===== src/rtl/uart_pkg.sv =====
// Shared UART definitions: receiver state encodings, frame geometry and
// parity-type constants common to the transmitter and the receiver.
package uart_pkg;

  typedef enum logic [2:0] {
    IDLE   = 3'd0,
    START  = 3'd1,
    DATA   = 3'd2,
    PARITY = 3'd3,
    STOP   = 3'd4
  } uart_state_t;

  // 50 MHz system clock at 9600 baud.
  localparam int DEFAULT_CLKS_PER_BIT = 5208;
  localparam int DATA_BITS            = 8;

  // Parity type: EVEN -> parity bit = ^data, ODD -> parity bit = ~^data.
  localparam logic EVEN = 1'b0;
  localparam logic ODD  = 1'b1;

endpackage


===== src/rtl/uart_rx_sync.sv =====
// Two-flop synchronizer for the asynchronous serial line. Both flops reset
// to 1 so the receiver sees an idle (high) line while coming out of reset.
module uart_rx_sync (
  input  logic clk,
  input  logic rst,
  input  logic i_async,
  output logic o_sync
);

  logic r_meta;
  logic r_sync;

  // Shift the raw line through two flops to settle metastability.
  always_ff @(posedge clk or posedge rst) begin
    if (rst) begin
      r_meta <= 1'b1;
      r_sync <= 1'b1;
    end else begin
      r_meta <= i_async;
      r_sync <= r_meta;
    end
  end

  assign o_sync = r_sync;

endmodule


===== src/rtl/uart_rx.sv =====
// UART receiver: 1 start bit, 8 data bits LSB first, optional parity bit,
// 1 stop bit. Bits are sampled at their midpoint; a good frame yields a
// one-cycle data_valid strobe, a bad stop bit a one-cycle frame_err strobe.
module uart_rx
  import uart_pkg::*;
#(
  parameter int   CLKS_PER_BIT = DEFAULT_CLKS_PER_BIT,
  parameter logic PAR_EN       = 1'b0,
  parameter logic PAR_TYP      = EVEN
) (
  input  logic                 clk,
  input  logic                 rst,
  input  logic                 rx_in,
  output logic [DATA_BITS-1:0] p_data,
  output logic                 data_valid,
  output logic                 par_err,
  output logic                 frame_err,
  output logic                 busy
);

  localparam int            CW       = $clog2(CLKS_PER_BIT);
  localparam logic [CW-1:0] CNT_MAX  = CW'(CLKS_PER_BIT - 1);
  // The start bit is checked half a bit in, so every later sample falls
  // one full bit period later, i.e. at the middle of each bit.
  localparam logic [CW-1:0] CNT_HALF = CW'(CLKS_PER_BIT / 2 - 1);
  localparam logic [2:0]    LAST_IDX = 3'(DATA_BITS - 1);

  uart_state_t          r_state;
  uart_state_t          w_state_next;
  logic [CW-1:0]        r_cnt;
  logic [2:0]           r_bit_idx;
  logic [DATA_BITS-1:0] r_shreg;
  logic                 r_par_bad;
  logic [DATA_BITS-1:0] r_p_data;
  logic                 r_data_valid;
  logic                 r_par_err;
  logic                 r_frame_err;
  logic                 w_rx_s;
  logic                 w_cnt_max;
  logic                 w_cnt_half;

  uart_rx_sync u_sync (
    .clk     (clk),
    .rst     (rst),
    .i_async (rx_in),
    .o_sync  (w_rx_s)
  );

  assign w_cnt_max  = (r_cnt == CNT_MAX);
  assign w_cnt_half = (r_cnt == CNT_HALF);

  // State register.
  always_ff @(posedge clk or posedge rst) begin
    if (rst) r_state <= IDLE;
    else     r_state <= w_state_next;
  end

  // Next-state logic; STOP returns to IDLE mid stop bit so a start edge
  // immediately following the stop bit is not missed.
  always_comb begin
    w_state_next = r_state;
    case (r_state)
      IDLE:    if (!w_rx_s) w_state_next = START;
      START:   if (w_cnt_half) w_state_next = w_rx_s ? IDLE : DATA;
      DATA:    if (w_cnt_max && (r_bit_idx == LAST_IDX))
                 w_state_next = PAR_EN ? PARITY : STOP;
      PARITY:  if (w_cnt_max) w_state_next = STOP;
      STOP:    if (w_cnt_max) w_state_next = IDLE;
      default: w_state_next = IDLE;
    endcase
  end

  // Bit-period counter: cleared on every state change, otherwise wraps.
  always_ff @(posedge clk or posedge rst) begin
    if (rst)                          r_cnt <= '0;
    else if (w_state_next != r_state) r_cnt <= '0;
    else if (w_cnt_max)               r_cnt <= '0;
    else                              r_cnt <= r_cnt + 1'b1;
  end

  // Data path: bit index, shift register and parity check.
  always_ff @(posedge clk or posedge rst) begin
    if (rst) begin
      r_bit_idx <= '0;
      r_shreg   <= '0;
      r_par_bad <= 1'b0;
    end else begin
      case (r_state)
        START: r_bit_idx <= '0;
        DATA: if (w_cnt_max) begin
          r_shreg[r_bit_idx] <= w_rx_s;
          r_bit_idx          <= r_bit_idx + 3'd1;
        end
        PARITY: if (w_cnt_max) r_par_bad <= w_rx_s ^ (^r_shreg) ^ PAR_TYP;
        default: ;
      endcase
    end
  end

  // Output strobes and the held byte, registered off the stop-bit sample.
  always_ff @(posedge clk or posedge rst) begin
    if (rst) begin
      r_p_data     <= '0;
      r_data_valid <= 1'b0;
      r_par_err    <= 1'b0;
      r_frame_err  <= 1'b0;
    end else begin
      r_data_valid <= 1'b0;
      r_par_err    <= 1'b0;
      r_frame_err  <= 1'b0;
      if ((r_state == STOP) && w_cnt_max) begin
        if (w_rx_s) begin
          r_p_data     <= r_shreg;
          r_data_valid <= 1'b1;
          r_par_err    <= PAR_EN & r_par_bad;
        end else begin
          r_frame_err  <= 1'b1;
        end
      end
    end
  end

  assign p_data     = r_p_data;
  assign data_valid = r_data_valid;
  assign par_err    = r_par_err;
  assign frame_err  = r_frame_err;
  assign busy       = (r_state != IDLE);

endmodule


===== config.mk =====
export PLATFORM = asap7
export DESIGN_NAME = uart_rx
export DESIGN_NICKNAME = d
export VERILOG_FILES = /design/src/rtl/uart_pkg.sv /design/src/rtl/uart_rx_sync.sv /design/src/rtl/uart_rx.sv
export SDC_FILE = /design/constraint.sdc
export NUM_CORES = 1
export LEC_CHECK = 0
export BUFFER_PORTS_ARGS = -buffer_cell BUFx2_ASAP7_75t_R
export CAP_MARGIN = 0
export CELL_PAD_IN_SITES_DETAIL_PLACEMENT = 0
export CELL_PAD_IN_SITES_GLOBAL_PLACEMENT = 1
export CORE_MARGIN = 1.2
export CORE_UTILIZATION = 51
export CORNER = BC
export CTS_BUF_LIST = BUFx4_ASAP7_75t_R BUFx8_ASAP7_75t_R
export DETAILED_ROUTE_END_ITERATION = 6
export PLACE_DENSITY_LB_ADDON = 0.1
export SYNTH_ARGS = -nofsm -noshare
export SYNTH_HDL_FRONTEND = slang
export SYNTH_SLANG_ARGS = --single-unit

===== constraint.sdc =====
# times in ps, capacitances in fF
create_clock -name clk -period 228 [get_ports clk]
set_input_delay 34.2 -clock clk [delete_from_list [all_inputs] [get_ports clk]]
set_output_delay 34.2 -clock clk [all_outputs]
set_load 1 [all_outputs]

; ---- Word-level counts from Yosys, hierarchy flattened
; Cells that the tools add are included.
[word_totals]
ff_bits = 39
in_bits = 3
out_inout_bits = 12
elab_cells = 49
[op_classes]
n_addsub = 2
magnitude_cmp = 2
eq_ne = 9
muxes = 18
n_reduce_logical = 9
[ops]
columns = operator, count
row1 = $mux 13, 2
row2 = $mux 3, 6
row3 = $pmux 3 s5, 1
row4 = $add 13x1->13 const B, 1
row5 = $eq 13x12->1 const B, 1
row6 = $eq 13x13->1 const B, 1
row7 = $bwmux 8, 1
row8 = $eq 3x2->1 const B, 2
row9 = $eq 3x3->1 const B, 2
row10 = $pmux 3 s2, 1
row11 = $reduce_and 2->1, 3
row12 = $mux 1, 5
row13 = $lt 3x4->1 const B, 1
row14 = $add 3x1->3 const B, 1
row15 = $demux 1 s3, 1
row16 = $eq 3x1->1 const B, 1
row17 = $ge 3x1->1 const B, 1
row18 = $logic_and 1x1->1, 3
row19 = $logic_not 3->1, 1
row20 = $ne 3x3->1, 1
row21 = $reduce_bool 3->1, 1
row22 = $mux 2, 1
row23 = $ne 2x2->1 const B, 1
row24 = $reduce_bool 2->1, 1

; ---- Logic depth before layout (Yosys ltp)
; Gate-level depths: netlist of run 1.
[depth]
depth_word = 6
depth_mapped = 6
mapped_depth_nobuf = 5

; ---- By module
; From an unflattened synthesis of run 1, not the netlist that was laid out.
[unflattened]
cells_unflattened = 207
hier_area_um2 = 30.910
[modules_own_cells]
columns = mod, n_inst, cells_each, area_each_um2, seq_area_each_um2
row1 = uart_rx, 1, 201, 29.889, 14.026
row2 = uart_rx_sync, 1, 6, 1.021, 0.758

; ---- Least setup slack after synthesis of run 1
; No wires, ideal clock.
[synth_timing]
path_kind = reg2reg
start = register r_cnt[0]
end = register r_cnt[10]
t_arrival_ps = 196.7
required_time_ps = 213.1
path_slack_ps = 16.4
path_stages_with_launch = 6
cell_sequence = DFFASRHQNx1 OR5x1 OR3x1 OR2x2 XOR2x2 AND4x2
[synth_between]
elab_chain_cells = 6
[synth_lines]
columns = item, line
row1 = from (decl), uart_rx.sv:30  ; logic [CW-1:0] r_cnt;
row2 = from (signal assigned), uart_rx.sv:78  ; else r_cnt <= r_cnt + 1'b1;
row3 = $eq 13x13->1, uart_rx.sv:49  ; assign w_cnt_max = (r_cnt == CNT_MAX);
row4 = $logic_and 1x1->1, uart_rx.sv:65  ; DATA: if (w_cnt_max && (r_bit_idx == LAST_IDX))
row5 = $mux 3, uart_rx.sv:65
row6 = $pmux 3 s5, uart_rx.sv:62  ; case (r_state)
row7 = $ne 3x3->1, uart_rx.sv:76  ; else if (w_state_next != r_state) r_cnt <= '0;
row8 = $mux 13 *, uart_rx.sv:76
; Every way passes the cells marked *; elsewhere a longest branch is shown, timed or not.
; A chain may end at the register's enable or synchronous reset.

; ---- Worst setup path after layout of run 1
[layout_timing]
start = register r_cnt[2]
end = register r_shreg[4]
[layout_between]
elab_chain_cells = 2
[layout_lines]
columns = item, line
row1 = $eq 13x13->1, uart_rx.sv:49
row2 = $reduce_and 2->1 (no source line), -
row3 = "to (signal, indexed assignment)", uart_rx.sv:91  ; r_shreg[r_bit_idx] <= w_rx_s;
row4 = to (decl), uart_rx.sv:32  ; logic [DATA_BITS-1:0] r_shreg;
; No other way between the ends.

==> metrics.md, run 1 <==
| Metric | Value |
|---|---|
| Htree depth | `2` |
| Initial Util | `0.5414` |
| Total CTS buffers | `5` |
| Power Internal | `229.6 µW` |
| I/O Buffers | `13` |
| Switch Pwr | `108.8 µW` |
| Avg Inst Size Synth | `0.1488 µm²` |
| Slew @ Worst Pin | `119.7 ps` |
| Sequential fraction of the synthesis area | `0.4920` |
| Clk pin slew, worst setup/hold paths | `19 ps` |
| Pin count of the biggest net entering global routing | `23` |
| CP Launch Type | `flip-flop` |
| Worst path arrival time | `246 ps` |
| Setup TNS | `0 ps` |
| Flop pwr share | `0.440` |
| RSZ-0062 raised after global routing | `no` |
| First-pass GRT wire length | `839 µm` |
| Status | `complete, no violations` |
| Power Dens Cells | `9499 nW/µm²` |
| Cell Area, Synth | `30.05 µm²` |
| Num ports | `15` |
| Worst-path maximum fanout | `8` |
| Area Overhead vs Synth | `18.58%` |
| Top cells by area, synth | `DFFASRHQNx1 49%, AND2x2 6.1%, OAI21x1 4.7%, OR3x1 4.4%, AOI21x1 3.5%` |
| Final net count | `269` |
| Antenna violation net count after detailed routing | `0` |
| CTS Hold Buffers Added | `1` |
| Non-filler instance count after layout | `321` |
| Setup bufs post-CTS | `0` |
| Worst path required time | `259 ps` |
| Syn Inst Count | `202` |
| Buffer levels on the longest clock path | `2` |
| Clock skew | `2.762 ps` |
| PostCTS Resize Cnt | `0` |
| Comb pwr share | `0.046` |
| Width of the die | `10.08 µm` |
| Maximum vdd drop | `0.002966 V` |
| Die Y | `10.08 µm` |
| Worst skew pair latency | `43 ps` |
| Detailed-route vias per instance | `6.464` |
| 1st-iter DRT viols | `38` |
| Die ar. | `101.5 µm²` |
| # rows | `27` |
| Routed WL per cell | `1.626 µm` |
| HPWL after DPL | `384.6 µm` |
| Crit path kind | `flip-flop to flip-flop` |
| Switching share of power | `0.3215` |
| Number of global-route vias before repair | `1,807` |
| Period utilization | `0.9463` |
| Fin crit period | `215.8 ps` |
| Global route overflow | `0` |
| Total GRT Usage | `0.06471` |
| Leak | `0.01796 µW` |
| DRC errors left | `0` |
| First-pass DRT Iterations | `2` |
| CP endpoint kind | `flip-flop` |
| Core area | `55.51 µm²` |
| Ant. Diodes | `0` |
| Fin. max-slew vios | `0` |
| Synth cell types | `31` |
| Maxcap violations | `0` |
| Gpl congestion | `0.5777` |
| Routed WL | `522 µm` |
| Final setup violation count | `0` |
| Clock sink count | `39` |
| Slew HR | `0.6258` |
| HP Class | `input port to flip-flop` |
| CTS root buf | `BUFx4` |
| Clock network fraction of total power | `0.513` |
| DR vias | `2,075` |
| Synth Warn # | `1` |
| Post-synth top area cell | `DFFASRHQNx1` |
| Fmax | `4635 MHz` |
| FFs w/ async S/R, synth | `1.000` |
| CTS tree | `built` |
| Placed cells | `311` |
| #FFs+latches synth | `39` |
| Share of cells above drive strength 1 | `0.3296` |
| Synth Flop Type | `DFFASRHQNx1` |
| Synth top area share | `0.4920` |
| Final Hold Viols | `0` |
## critical path, stage by stage (launching register included)
cell and delay (ps):
DFFASRHQNx1 54, OR2x2 22, OR5x1 43, OR4x1 50, OAI21x1 16, AND2x2 17
## layout make-up
cell class                 instances  area (µm²)
inverter                          24       1.050
timing repair buffer              25       2.027
clock inverter                     2      0.1895
tap                               54       1.575
sequential                        39       14.78
fill                             288       19.87
clock buffer                       6      0.6853
tie                               40       1.750
multi-input combinational        131       13.57
## power groups by stage
stage	logic (µW)	registers (µW)	clock network [µW]
4_1_cts	15.1	149	174
2_1_floorplan	11.6	154	0
6_report	15.7	149	174
3_3_place_gp	14.7	154	0
3_5_place_dp	14.7	154	0
5_1_grt	16.9	149	183
## layout by cell type (no fill, tap or decap), types with 2 or more instances in the layout
| cell | netlist | routed |
|---|---|---|
| AOI21x1 | 9 | 9 |
| AND4x2 | 6 | 6 |
| OR3x1 | 15 | 15 |
| OR2x2 | 7 | 7 |
| AND5x1 | 4 | 4 |
| XOR2x2 | 3 | 3 |
| OAI21x1 | 12 | 12 |
| AND2x2 | 21 | 21 |
| OA211x2 | 2 | 2 |
| NAND2x1 | 9 | 9 |
| AND3x2 | 5 | 5 |
| BUFx3 | 3 | 9 |
| BUFx2 | 2 | 15 |
| OR5x1 | 6 | 6 |
| AND3x1 | 7 | 7 |
| XNOR2x2 | 4 | 4 |
| TIEHIx1 | 1 | 39 |
| OA21x2 | 2 | 2 |
| NOR2x1 | 7 | 7 |
| BUFx4 | 0 | 5 |
| INVx1 | 24 | 24 |
| DFFASRHQNx1 | 39 | 39 |
| AO32x1 | 2 | 2 |
| OR4x1 | 2 | 2 |
| AO21x1 | 3 | 3 |
## registers in the layout, summed over array words and instances (netlist names)
signal         count
data_valid         1
frame_err          1
p_data             8
r_bit_idx          3
r_cnt             13
r_shreg            8
r_state            3
u_sync.o_sync      1
u_sync.r_meta      1
## metal layers
layer	up-vias	routed length, µm	global-route usage
M5	0	13	0.01925
M1	778	-	-
M7	-	0	0
M6	0	0	0
M3	96	263	0.1285
M4	15	33	0.02097
M2	1186	210	0.1468
## path summary, 6_finish.rpt
kind | from | end | slack [ps] | depth (start not counted)
worst max-delay path | r_cnt[2] | r_shreg[4] | 12 | 5
worst min-delay path | rx_in | u_sync.r_meta | 12 | 3
worst max register to register | r_cnt[2] | r_shreg[4] | 12 | 5
worst min register to register | u_sync.r_meta | u_sync.o_sync | 31 | 1
max in group asynchronous | rst | r_state[1] | 149 | 3
min in group asynchronous | rst | p_data[0] | 17 | 2
## cell usage after synthesis (6+ instances only)
cell type    instances
AND2x2              21
AND3x1               7
AND4x2               6
AOI21x1              9
DFFASRHQNx1         39
INVx1               24
NAND2x1              9
NOR2x1               7
OAI21x1             12
OR2x2                7
OR3x1               15
OR5x1                6
## metrics by stage
stage / setup WS, ps / total power [µW] / hold slack, ps / utilization / cell area (µm²)
final: 12.25 / 338.5 / 12.35 / 0.6420 / 35.63
after global routing: 8.361 / 349.0 / 10.48 / 0.6420 / 35.63
after CTS: 13.62 / 338.5 / 0.2476 / 0.6407 / 35.56
after detailed placement: 16.12 / 168.5 / 31.54 / 0.6236 / 34.61
after global placement: 17.51 / 168.4 / 31.36 / 0.6236 / 34.61
after floorplan: 16.37 / 165.2 / 24.23 / - / 31.71
## cell families (layout without fill, tap and decap cells)
| kind of cell | count (synthesis) | in the layout | share of synthesized area |
|---|---|---|---|
| AO/OA/AOI/OAI | 32 | 32 | 0.1247 |
| XOR/XNOR | 7 | 7 | 0.03736 |
| buffers and inverters | 30 | 57 | 0.05337 |
| flip-flops | 39 | 39 | 0.4920 |
| other | 2 | 40 | 0.002911 |
| AND/OR/NAND/NOR | 92 | 92 | 0.2897 |
Power figures use the tool's default switching activity.
==> inputs of run 2 (changes only) <==
--- a/config.mk
+++ b/config.mk
@@ -17,2 +17,3 @@
 export PLACE_DENSITY_LB_ADDON = 0.1
+export REMOVE_ABC_BUFFERS = 1
 export SYNTH_ARGS = -nofsm -noshare
==> constraint.sdc (replaced) <==
# times in ps, capacitances in fF
create_clock -name clk -period 228 [get_ports clk]
set_input_delay 22.8 -clock clk [delete_from_list [all_inputs] [get_ports clk]]
set_output_delay 22.8 -clock clk [all_outputs]
set_load 1 [all_outputs]
==> metrics.md, run 2 (synthesis results as in run 1) <==
| Metric | Value |
|---|---|
| Status | `complete, no violations` |
| CTS root buf | `BUFx4` |
| Leak | `0.01781 µW (-0.80%)` |
| Slew HR | `0.6999 (+0.07415)` |
| DRC errors left | `0 (unchanged)` |
| Width of the die | `10.08 µm (unchanged)` |
| HPWL after DPL | `366.5 µm (-4.7%)` |
| Setup TNS | `0 ps (unchanged)` |
| Routed WL per cell | `1.538 µm (-5.5%)` |
| CP endpoint kind | `flip-flop` |
| Slew @ Worst Pin | `96.02 ps (-23.73 ps)` |
| Fmax | `4608 MHz (-0.58%)` |
| Most frequent cells in the layout | `39 x DFFASRHQNx1, 39 x TIEHIx1, 24 x INVx1` |
| Crit path kind | `flip-flop to flip-flop` |
| Switch Pwr | `99.79 µW (-8.3%)` |
| Global route overflow | `0 (unchanged)` |
| Worst reg2reg setup slack | `11 ps (about the same)` |
| Area Overhead vs Synth | `17.91%` |
| RSZ-0062 raised after global routing | `no` |
| First-pass GRT wire length | `825 µm (-1.7%)` |
| Power Dens Cells | `9205 nW/µm² (-3.1%)` |
| Clock network fraction of total power | `0.498 (-0.015)` |
| Worst skew pair latency | `42 ps (about the same)` |
| Share of cells above drive strength 1 | `0.3271 (-0.002520)` |
| Total CTS buffers | `5 (unchanged)` |
| Die Y | `10.08 µm (unchanged)` |
| Gpl congestion | `0.5100 (-12%)` |
| Number of global-route vias before repair | `1,792 (-0.83%)` |
| Buffer levels on the longest clock path | `2 (unchanged)` |
| Setup bufs post-CTS | `0 (unchanged)` |
| CP Launch Type | `flip-flop` |
| Fin. max-slew vios | `0 (unchanged)` |
| Non-filler instance count after layout | `320 (-0.31%)` |
| Worst path arrival time | `257 ps (+10 ps)` |
| Num ports | `15 (unchanged)` |
| Detailed-route vias per instance | `6.188 (-4.3%)` |
| Htree depth | `2 (unchanged)` |
| CTS tree | `built` |
| Hold_ws | `2.316 ps (-10.03 ps)` |
| Routed WL | `492 µm (-5.7%)` |
| Worst-path maximum fanout | `13 (+5)` |
| Worst path required time | `268 ps (+9 ps)` |
| Top reg by flops | `r_cnt` |
| Core area | `55.51 µm² (unchanged)` |
| I/O Buffers | `13 (unchanged)` |
| Power Internal | `226.3 µW (-1.5%)` |
| Reg-to-reg endpoint | `r_cnt[6]` |
| Comb pwr share | `0.044 (-0.002)` |
| DR vias | `1,980 (-4.6%)` |
| Maxcap violations | `0 (unchanged)` |
| HP Class | `input port to flip-flop` |
| First-pass DRT Iterations | `2 (unchanged)` |
| Ant. Diodes | `0 (unchanged)` |
| Pin count of the biggest net entering global routing | `40 (+74%)` |
| Flop pwr share | `0.458 (+0.018)` |
| Period utilization | `0.9518 (+0.005539)` |
| Antenna violation net count after detailed routing | `0 (unchanged)` |
| Initial Util | `0.5414 (unchanged)` |
| Maximum vdd drop | `0.003120 V (+5.2%)` |
| Die ar. | `101.5 µm² (unchanged)` |
| Placed cells | `310 (-0.32%)` |
| Worst reg2reg path depth | `5 (unchanged)` |
| Final net count | `268 (-0.37%)` |
| Critical path endpoint | `r_cnt[6]` |
| Fin crit period | `217.0 ps (+1.263 ps)` |
| # rows | `27 (unchanged)` |
| Switching share of power | `0.3060 (-0.01548)` |
| Crit. Startpoint | `r_cnt[1]` |
| Fill cells | `303 (+5.2%)` |
| Clock sink count | `39 (unchanged)` |
| 1st-iter DRT viols | `33 (-13%)` |
| Max reg flops | `13 (unchanged)` |
| Clock skew | `2.686 ps (-0.07602 ps)` |
| Reg-to-Reg Start | `r_cnt[1]` |
| Clk pin slew, worst setup/hold paths | `18 ps (about the same)` |
| Final Hold Viols | `0 (unchanged)` |
| Final setup violation count | `0 (unchanged)` |
| Total GRT Usage | `0.06334 (-0.001369)` |
## run 2: cell types whose count changed in the layout (fill, tap and decap cells not counted), sizes merged
cell	before	now
BUF	31	30
## run 2: worst min path at each step
stage                          to  depth (start not counted)  startpoint
detailed placement  u_sync.r_meta                          1       rx_in
CTS                 u_sync.r_meta                          3       rx_in
global route        u_sync.r_meta                          3       rx_in
global placement    u_sync.r_meta                          1       rx_in
finish              u_sync.r_meta                          3       rx_in
floorplan           u_sync.r_meta                          0       rx_in
## run 2: cell type report
| cell class | instances | area, µm² | area share |
|---|---|---|---|
| Clock buffer | 6 | 0.6853 | 0.01934 |
| Clock inverter | 2 | 0.1312 | 0.003704 |
| Inverter | 24 | 1.050 | 0.02963 |
| Multi-Input combinational cell | 131 | 13.57 | 0.3831 |
| Sequential cell | 39 | 14.78 | 0.4173 |
| Tap cell | 54 | 1.575 | 0.04444 |
| Tie cell | 40 | 1.750 | 0.04938 |
| Timing Repair Buffer | 24 | 1.881 | 0.05309 |
## run 2: worst max-delay path, stage by stage, from the launching register on
cell	delay [ps]
DFFASRHQNx1	51
OR2x2	24
OR5x1	43
OA211x2	29
OR3x2	37
AND5x1	26
## run 2: power groups by stage
stage | sequential (µW) | combinational, µW | clock [µW]
floorplan | 154 | 11.2 | 0
global route | 149 | 15.7 | 172
finish | 149 | 14.4 | 162
detailed placement | 154 | 13.6 | 0
global placement | 154 | 13.6 | 0
CTS | 149 | 14.3 | 164
## run 2: metal layers
layer  global-route usage  routed length, µm  up-vias
M7                      0                  0        -
M6                      0                  0        0
M5                0.01758                 11        0
M4                0.02177                 38       12
M3                 0.1282                255       76
M2                 0.1407                186     1116
M1                      -                  -      776
## run 2: stage by stage
stage | cell area, µm² | util | setup WS [ps] | power (µW)
after floorplan | 31.16 | - | 16.35 | 164.8
after global placement | 34.47 | 0.6210 | 15.70 | 167.2
after detailed placement | 34.47 | 0.6210 | 15.23 | 167.2
after CTS | 35.43 | 0.6383 | 12.73 | 327.8
after global routing | 35.43 | 0.6383 | 4.296 | 337.0
final | 35.43 | 0.6383 | 10.99 | 326.1
## run 2: repair_timing
item / in CTS / in global routing
setup endpoints to repair: 0 / 0
gates resized for setup: 0 / 0
hold buffers: 2 / 0
hold endpoints to repair: 1 / 0
==> inputs of run 3 (changes only) <==
- CELL_PAD_IN_SITES_DETAIL_PLACEMENT: 0 -> default
- CELL_PAD_IN_SITES_GLOBAL_PLACEMENT: 1 -> default
- CORE_MARGIN: 1.2 -> 0.5
- CORE_UTILIZATION: 51 -> 60
- PLACE_DENSITY: default -> 0.81
- PLACE_DENSITY_LB_ADDON: 0.1 -> default
==> metrics.md, run 3 (synthesis results as in run 1) <==
| Metric | Value |
|---|---|
| Status | `complete, no violations` |
| Worst path arrival time | `247 ps (-10 ps)` |
| 1st-iter DRT viols | `26 (-21%)` |
| Total CTS buffers | `5 (unchanged)` |
| Fin. max-slew vios | `0 (unchanged)` |
| Comb pwr share | `0.050 (+0.006)` |
| Global route overflow | `0 (unchanged)` |
| Final net count | `271 (+1.1%)` |
| First-pass GRT wire length | `791 µm (-4.1%)` |
| Flop pwr share | `0.458 (about the same)` |
| Area Overhead vs Synth | `18.68%` |
| Most frequent cells in the layout | `39 x DFFASRHQNx1, 39 x TIEHIx1, 24 x INVx1` |
| HP Class | `input port to async pin` |
| Antenna violation net count after detailed routing | `0 (unchanged)` |
| First-pass DRT Iterations | `2 (unchanged)` |
| Buffer levels on the longest clock path | `2 (unchanged)` |
| Switching share of power | `0.3016 (-0.004407)` |
| Buf/Inv on CP | `0 (unchanged)` |
| Final Hold Viols | `0 (unchanged)` |
| Clock network fraction of total power | `0.493 (-0.005)` |
| Total GRT Usage | `0.09618 (+0.03284)` |
| CP Launch Type | `flip-flop` |
| DR vias | `1,987 (+0.35%)` |
| Maxcap violations | `0 (unchanged)` |
| Post-route setup slack | `9.895 ps (-1.091 ps)` |
| Die Y | `8.076 µm (-20%)` |
| HPWL after DPL | `355.8 µm (-2.9%)` |
| Pin count of the biggest net entering global routing | `27 (-33%)` |
| Num ports | `15 (unchanged)` |
| M2 WL | `159 µm (-15%)` |
| CTS root buf | `BUFx4` |
| Pre-CTS setup slack | `9.738 ps (-5.495 ps)` |
| Fmax | `4585 MHz (-0.50%)` |
| I/O Buffers | `13 (unchanged)` |
| Routed WL per cell | `1.480 µm (-3.8%)` |
| PostCTS Resize Cnt | `0 (unchanged)` |
| Clock skew | `2.672 ps (-0.01358 ps)` |
| Slew HR | `0.7254 (+0.02546)` |
| Number of global-route vias before repair | `1,788 (-0.22%)` |
| Max reg flops | `13 (unchanged)` |
| Fin crit period | `218.1 ps (+1.091 ps)` |
| Power Internal | `227.7 µW (+0.62%)` |
| Die ar. | `65.22 µm² (-36%)` |
| CP endpoint kind | `flip-flop` |
| Ant. Diodes | `0 (unchanged)` |
| Setup TNS | `0 ps (unchanged)` |
| Top reg by flops | `r_cnt` |
| M4 WL | `41 µm (+7.9%)` |
| WL M3 | `265 µm (+3.9%)` |
| Htree depth | `2 (unchanged)` |
| Cell family with most CP delay | `simple AND/OR/NAND/NOR gates` |
| Initial Util | `0.6098 (+0.06840)` |
| Clock sink count | `39 (unchanged)` |
| Power Dens Cells | `9143 nW/µm² (-0.67%)` |
| Slew @ Worst Pin | `87.87 ps (-8.146 ps)` |
| Final setup violation count | `0 (unchanged)` |
| Clk pin slew, worst setup/hold paths | `17 ps (about the same)` |
| # rows | `26 (-3.7%)` |
| Worst-path cell chain | `OR5x1 -> OR3x1 -> OR2x2 -> XOR2x2 -> AND4x2` |
| Core area | `49.28 µm² (-11%)` |
| Crit path kind | `flip-flop to flip-flop` |
| DRC errors left | `0 (unchanged)` |
| Worst path max stage delay | `53 ps (about the same)` |
| Share of cells above drive strength 1 | `0.3346 (+0.007505)` |
| RSZ-0062 raised after global routing | `no` |
| Worst path required time | `257 ps (-11 ps)` |
| Switch Pwr | `98.34 µW (-1.5%)` |
| Width of the die | `8.076 µm (-20%)` |
| CTS tree | `built` |
| Routed WL | `475 µm (-3.5%)` |
| Period utilization | `0.9566 (+0.004785)` |
| Fill cells | `268 (-12%)` |
| CP max-delay cell | `DFFASRHQNx1` |
| Gpl congestion | `0.5413 (+6.1%)` |
| Maximum vdd drop | `0.003095 V (-0.82%)` |
| Worst-path maximum fanout | `5 (-8)` |
| Worst skew pair latency | `42 ps (about the same)` |
| Detailed-route vias per instance | `6.190 (about the same)` |
| Leak | `0.01803 µW (+1.2%)` |
## run 3: cell count changes in the layout (fill, tap and decap cells not counted)
cell	before	now
BUFx6f	0	1
BUFx2	15	17
## run 3: worst register-to-register path: cells and delay by family (launching register included)
family | cells | stage delay, ps
AND/OR/NAND/NOR | 4 | 129
flip-flops | 1 | 53
XOR/XNOR | 1 | 24
## run 3: path summary, 6_finish.rpt
path | startpoint | end | slack (ps) | cells past startpoint
worst min register to register | u_sync.r_meta | u_sync.o_sync | 31 | 1
max in group asynchronous | rst | u_sync.o_sync | 154 | 4
worst max register to register | r_cnt[4] | r_cnt[10] | 10 | 5
min in group clk | rx_in | u_sync.r_meta | 14 | 4
worst max-delay path | r_cnt[4] | r_cnt[10] | 10 | 5
worst min-delay path | rst | r_cnt[5] | 10 | 3
## run 3: per-layer routing
layer / GRT usage / share of wire / vias to the layer above
M1: - / - / 782
M2: 0.2048 / 0.33 / 1072
M3: 0.2105 / 0.56 / 119
M4: 0.02524 / 0.086 / 14
M5: 0.02647 / 0.017 / 0
M6: 0 / 0 / 0
M7: 0 / 0 / -
## run 3: layout make-up
type	count	area, µm²	area share
sequential	39	14.78	0.4146
multi-input combinational	131	13.57	0.3806
timing repair buffer	27	2.172	0.06092
tie	40	1.750	0.04906
tap	52	1.516	0.04252
inverter	24	1.050	0.02944
clock buffer	6	0.6853	0.01922
clock inverter	2	0.1312	0.003679
## run 3: what timing repair did
action                     CTS  global route
hold endpoints to repair    13             1
setup endpoints to repair    0             3
hold buffers                 3             1
setup buffers                0             2
## run 3: metrics by stage
step,power [µW],std cells,util,instance area [µm²],hold WS [ps]
after global routing,336.0,321,0.7237,35.66,10.72
final,326.1,321,0.7237,35.66,10.25
after global placement,168.2,307,0.6976,34.38,23.86
after floorplan,164.8,234,-,31.16,12.83
after detailed placement,168.2,307,0.6976,34.38,23.93
after CTS,328.6,318,0.7186,35.41,1.327
## run 3: power by group through the flow
stage / logic (µW) / registers [µW] / clock network, µW
2_1_floorplan: 11.2 / 154 / 0
3_3_place_gp: 14.5 / 154 / 0
3_5_place_dp: 14.5 / 154 / 0
4_1_cts: 15.6 / 149 / 164
5_1_grt: 17.4 / 149 / 170
6_report: 16.2 / 149 / 161
